<file path="src/rtl/sdclk_pkg.sv">
// sdclk_pkg: shared constants, ratio type and clamp helper for the SD clock divider.
package sdclk_pkg;
  localparam int SDCLK_MIN_DIV = 2;
  localparam int SDCLK_DIV_W = 10;
  localparam int SDCLK_RESET_DIV = 250;
  typedef logic [SDCLK_DIV_W-1:0] sddiv_t;
  function automatic sddiv_t clamp_div(input sddiv_t div);
    return (div < sddiv_t'(SDCLK_MIN_DIV)) ? sddiv_t'(SDCLK_MIN_DIV) : div;
  endfunction
endpackage

</file>
<file path="src/rtl/sd_clkdiv_gen.sv">
// sd_clkdiv_gen: SD clock divider with ratio handshake and edge strobes.
// Define SDCLKGEN_STOP_EN to enable parking sdclk low at a period boundary.
module sd_clkdiv_gen
  import sdclk_pkg::*;
#(
  parameter int DIV_W = SDCLK_DIV_W,
  parameter int RESET_DIV = SDCLK_RESET_DIV
) (
  input  logic             sdctrl_clock_i,
  input  logic             sdctrl_reset_i,
  input  logic [DIV_W-1:0] div_i,
  input  logic             div_valid_i,
  output logic             div_ready_o,
  output logic [DIV_W-1:0] div_o,
  input  logic             stop_req_i,
  output logic             stopped_o,
  output logic             sdclk_o,
  output logic             rise_stb_o,
  output logic             fall_stb_o
);
  logic [DIV_W-1:0] r_cnt, r_div, w_half, w_last, w_new_div, w_div_n, w_cnt_n;
  logic r_stopped, r_sdclk, w_stop, w_bnd, w_stopped_n, w_sdclk_n;
`ifdef SDCLKGEN_STOP_EN
  assign w_stop = stop_req_i;
`else
  logic w_unused_stop;
  assign w_unused_stop = stop_req_i;
  assign w_stop = 1'b0;
`endif
  assign w_half = r_div >> 1;
  assign w_last = r_div - 1'b1;
  assign w_bnd = (r_cnt == w_last) || r_stopped;
  assign w_new_div = (div_i < DIV_W'(SDCLK_MIN_DIV)) ? DIV_W'(SDCLK_MIN_DIV) : div_i;
  assign w_div_n = (div_valid_i && w_bnd) ? w_new_div : r_div;
  assign w_stopped_n = w_bnd && w_stop;
  // A stopped divider holds its count; resuming always starts a fresh period at cnt 0.
  assign w_cnt_n = w_stopped_n ? r_cnt : w_bnd ? '0 : r_cnt + 1'b1;
  assign w_sdclk_n = !w_stopped_n && (w_cnt_n < (w_div_n >> 1));
  always_ff @(posedge sdctrl_clock_i or posedge sdctrl_reset_i) begin
    if (sdctrl_reset_i) begin
      r_cnt <= DIV_W'(RESET_DIV - 1);
      r_div <= DIV_W'(RESET_DIV);
      r_stopped <= 1'b0;
      r_sdclk <= 1'b0;
    end else begin
      r_cnt <= w_cnt_n;
      r_div <= w_div_n;
      r_stopped <= w_stopped_n;
      r_sdclk <= w_sdclk_n;
    end
  end
  assign div_o = r_div;
  assign stopped_o = r_stopped;
  assign sdclk_o = r_sdclk;
  assign div_ready_o = w_bnd && !sdctrl_reset_i;
  assign rise_stb_o = w_bnd && !w_stop && !sdctrl_reset_i;
  assign fall_stb_o = (r_cnt == w_half - 1'b1) && !r_stopped && !sdctrl_reset_i;
endmodule
</file>
<file path="config.mk">
export PLATFORM = ihp-sg13g2
export DESIGN_NAME = sd_clkdiv_gen
export DESIGN_NICKNAME = d
export VERILOG_FILES = /design/src/rtl/sdclk_pkg.sv /design/src/rtl/sd_clkdiv_gen.sv
export SDC_FILE = /design/constraint.sdc
export NUM_CORES = 1
export LEC_CHECK = 0
export ABC_AREA = 1
export BUFFER_PORTS_ARGS = -buffer_cell sg13g2_buf_2
export CORE_UTILIZATION = 39
export CTS_CLUSTER_SIZE = 7
export DETAILED_ROUTE_END_ITERATION = 8
export GPL_ROUTABILITY_DRIVEN = 0
export PLACE_DENSITY = 0.65
export SYNTH_ARGS = -nofsm -noshare
export SYNTH_HDL_FRONTEND = slang
export SYNTH_SLANG_ARGS = --single-unit
</file>
<file path="constraint.sdc">
create_clock -name sdctrl_clock_i -period 2.3 [get_ports sdctrl_clock_i]
set_input_delay 0.46 -clock sdctrl_clock_i [delete_from_list [all_inputs] [get_ports sdctrl_clock_i]]
set_output_delay 0.46 -clock sdctrl_clock_i [all_outputs]
set_load 0.1 [all_outputs]
</file>
### Word-level counts from Yosys, hierarchy flattened

Cells that the tools add are included.

| cells by class | value |
|---|---|
| add/subtract/negate cells | 3 |
| magnitude comparators | 2 |
| equal/unequal tests | 2 |
| muxes and demuxes | 3 |
| reductions and logical operators | 4 |

Operator list:

| operator | number |
|---|---|
| 2-to-1 mux 10 bit | 3 |
| equality test 10 bit | 2 |
| adder 10 x 1 -> 10 bit, second input constant | 1 |
| < comparator 10 x 2 -> 1 bit, second input constant | 1 |
| < comparator 10 x 9 -> 1 bit | 1 |
| subtractor 10 x 1 -> 10 bit, second input constant | 1 |
| subtractor 9 x 1 -> 10 bit, second input constant | 1 |
| logical AND 1 bit | 3 |
| zero test 1 bit | 1 |

| word-level totals | value |
|---|---|
| bits in registers | 21 |
| input bits | 14 |
| output and inout port bits | 15 |
| word-level logic and storage cells | 18 |

### Depth between registers and ports, before layout

| depth | value |
|---|---|
| depth in word-level cells | 5 |
| depth in mapped cells | 25 |
| gate-level depth less buffers | 25 |

### Worst setup path before layout

Ideal clock, no wire load.

| path | value |
|---|---|
| path kind | flip-flop to output port |
| from | register r_div[2], in the netlist div_o[2] |
| to | output port rise_stb_o |
| data arrival time | 2608 ps |
| required time | 1840 ps |
| setup slack | -768 ps |
| stages on the path, launching flop included | 13 |
| buffers on the path | 1 |
| path through | dfrbpq_1 -> inv_4 -> nand3_1 -> nor3_2 -> nand3_1 -> nor2b_2 -> nand3_1 -> nand2_1 -> nand3_1 -> nor2_2 -> inv_2 -> nor2_1 -> buf_1 |

| between the ends | value |
|---|---|
| word-level cells in the longest chain between the ends | 3 |

RTL lines:

| item | line | source |
|---|---|---|
| from (decl) | sd_clkdiv_gen.sv:21 | `logic [DIV_W-1:0] r_cnt, r_div, w_half, w_last, w_new_div, w_div_n, w_cnt_n;` |
| from (signal assigned) | sd_clkdiv_gen.sv:42 | `r_div <= DIV_W'(RESET_DIV);` |
| from (signal assigned) | sd_clkdiv_gen.sv:47 | `r_div <= w_div_n;` |
| subtractor 10 x 1 -> 10 bit | sd_clkdiv_gen.sv:31 | `assign w_last = r_div - 1'b1;` |
| equality test 10 bit | sd_clkdiv_gen.sv:32 | `assign w_bnd = (r_cnt == w_last) \|\| r_stopped;` |
| logical AND 1 bit | n/a |  |
| to (decl) | sd_clkdiv_gen.sv:18 | `output logic rise_stb_o,` |

Every way passes these cells.

### Worst setup path in the final report

| path | value |
|---|---|
| from | register r_div[2], in the netlist div_o[2] |
| to | output port fall_stb_o |

| between the ends | value |
|---|---|
| word-level cells in the longest chain between the ends | 3 |

RTL lines:

| item | line | source |
|---|---|---|
| subtractor 9 x 1 -> 10 bit | sd_clkdiv_gen.sv:57 | `assign fall_stb_o = (r_cnt == w_half - 1'b1) && !r_stopped && !sdctrl_reset_i;` |
| equality test 10 bit | sd_clkdiv_gen.sv:57 |  |
| logical AND 1 bit | sd_clkdiv_gen.sv:57 |  |
| to (decl) | sd_clkdiv_gen.sv:19 | `output logic fall_stb_o` |

Every way passes these cells.

==> results.md <==
* Synth Cell Area at 2940 µm²
* Total negative slack at 0 ns
* Skew final at 0.00164 ns
* Clk Latency, worst-skew pair at 0.19 ns
* Synth top area cells: dfrbpq_1, nand2_1, xnor2_1, inv_1, nand3_1
* Via density per instance at 5.07
* Area share of the largest cell type after synthesis at 35.0%
* Initial DRC count at 40
* Crit path arrival time at 1.67 ns
* HP Class: reg2reg
* WL per Instance at 17.7 µm
* Area occupied by multi-input gates at 1680 µm²
* Initial antenna violation count at 0
* Routed vias at 1496
* Final worst-path cycle share at 92.5%
* # fillers at 452
* Yosys reg bits at 21
* Final #Nets at 308
* Starting Density at 40.9%
* DRC errors left at 0
* GRT Total Usage at 5.04%
* # diodes at 0
* Commonest non-fill, non-tap cell in the layout: nand2_1
* Well Taps at 0
* Number of global-route vias before repair at 1541
* Hpwl dp at 4270 µm
* YS warnings at 1
* Fin. Hold Viols at 0
* Unrepaired setup endpoints after global routing: no
* Total Wirelength at 5210 µm
* Crit path time final at 2.13 ns
* Clk slew on worst S/H paths at 0.04 ns
* Rows at 22
* Most frequent cells in the layout: nand2_1, inv_1, buf_2
* Post-synth cell types at 29
* Worst-Margin Slew at 0.246 ns
* VDD IR max at 1.98 mV
* Critical Path Fanout Max at 4
* Setup Viol. Count Final at 0
* Max Freq at 470 MHz
* Post-synthesis sequential area ratio at 35.0%
* Vert. Die Dim at 122 µm
* Area growth syn-to-layout at 18.4%
* Worst path required time at 1.84 ns
* Overflow after GRT at 0
* CORE AREA at 7190 µm²
* Hold slack at 0.332 ns
* # IOs at 29
* Largest net degree at the start of global routing at 9
* Synth area leader: dfrbpq_1
* Detailed Routing Iterations Pass 1 at 4
* Fin. max-slew vios at 0
* CP Capture Type: output port
* Antenna-violating nets left at 0
* Layout cell share with drive strength beyond 1 at 20.7%
* Cell Pwr Density at 189 nW/µm²
* FF+latch area at 1030 µm²
* Post-Syn Instances at 242
* Tot Pwr at 0.000655 W
* Slew headroom at 90.2%
* TritonCTS clock tree: done
* # clock sinks at 21
* Syn_nets at 256
* CP Class: reg2out
* Clock root buffer: buf_4
* First-pass GRT wire length at 8450 µm
* Clock tree buffer depth at 2
* CTS H-tree lvls at 2
* Hold Buf Count CTS at 0
* Syn_area_per_cell at 12.1 µm²
* Max-cap viol count at 0
* Die footprint at 14800 µm²
* PortBufs at 26
* Max-fanout violation count at 0
* Pleak at 245 nW
* Die W at 122 µm
* TritonCTS Buffers at 5
* Max incr delay on CP at 0.25 ns
* CP max-delay cell: buf_2
* Worst path cell trace: inv_4, nand3_1, buf_2, nor4_2, buf_1, xnor2_1, nor2_1, nor4_1, nand2_1, nor4_2, buf_2
* CP Launch Type: flop
* Status: finished clean
## power by group
group / internal (W) / switching, W
Clock: 0.0000839 / 0.0000800
Sequential: 0.000471 / 0
Combinational: 0.00000742 / 0.0000129
## layer usage
metal,vias to the layer above,global-route usage [%],share of wire (%),wire [µm]
Metal1,874,-,-,-
Metal2,616,11.8,54,2830
Metal3,6,8.65,45,2360
Metal4,0,0,0.46,24
Metal5,-,0,0,0
## Yosys cell counts, drive strengths merged
cell,count
a21oi,8
dfrbpq,21
or2,1
o21ai,7
a21o,2
nand3,18
tielo,1
xnor2,18
and2,1
inv,38
xor2,2
nor3,5
nand2,69
nand3b,2
buf,3
nand4,4
nand2b,6
nor4,5
nor2b,7
nor2,24
## path summary, 6_finish.rpt
kind                                 from         end  slack, ns  depth (start not counted)
max                              div_o[2]  fall_stb_o       0.17                         11
min                              div_o[0]    div_o[0]       0.33                          2
max reg2reg                      div_o[2]     sdclk_o       0.27                         22
min reg2reg                      div_o[0]    div_o[0]       0.33                          2
max in group asynchronous  sdctrl_reset_i    r_cnt[3]       1.21                          4
min in group asynchronous  sdctrl_reset_i    r_cnt[8]       0.59                          2
## flip-flops by register name, indices dropped and copies added, names as in the netlist
name     cells
r_cnt       10
sdclk_o      1
div_o       10
## what timing repair did
action / 4_1_cts / 5_1_grt
setup endpoints to repair: 0 / 4
resized for setup: 0 / 12
setup buffers: 0 / 9
## worst max-delay path: cells and delay by family (launching register included)
family        cells  cell delay [ns]
simple gates      6             0.67
xor+xnor          1             0.10
buf+inv           4             0.52
flops             1             0.20
## cell type report
class	count	area share (%)
Multi-Input combinational cell	179	48.5
Sequential cell	21	29.8
Timing Repair Buffer	48	12.6
Inverter	38	6.42
Clock buffer	5	2.09
Clock inverter	3	0.470
Tie cell	1	0.209
## kinds of logic (layout without fill, tap and decap cells)
group | after synthesis | in the layout | synth area share [%]
and+or+nand+nor | 142 | 142 | 40.8
xor gates and xnor gates | 20 | 20 | 9.89
AOI/OAI and AO/OA | 17 | 17 | 5.69
buffers and inverters | 41 | 94 | 8.34
DFF | 21 | 21 | 35.0
other | 1 | 1 | 0.247
## per-stage QoR
step / cells / util [%] / instance area [µm²] / setup WS, ns
after floorplan: 242 / - / 2970 / -0.108
after global placement: 278 / 45.4 / 3260 / 0.182
after detailed placement: 278 / 45.4 / 3260 / 0.191
after CTS: 286 / 46.6 / 3350 / 0.00639
after global routing: 295 / 48.4 / 3470 / 0.00307
final: 295 / 48.4 / 3470 / 0.172
Note: power is estimated with default switching activity, not from simulation.
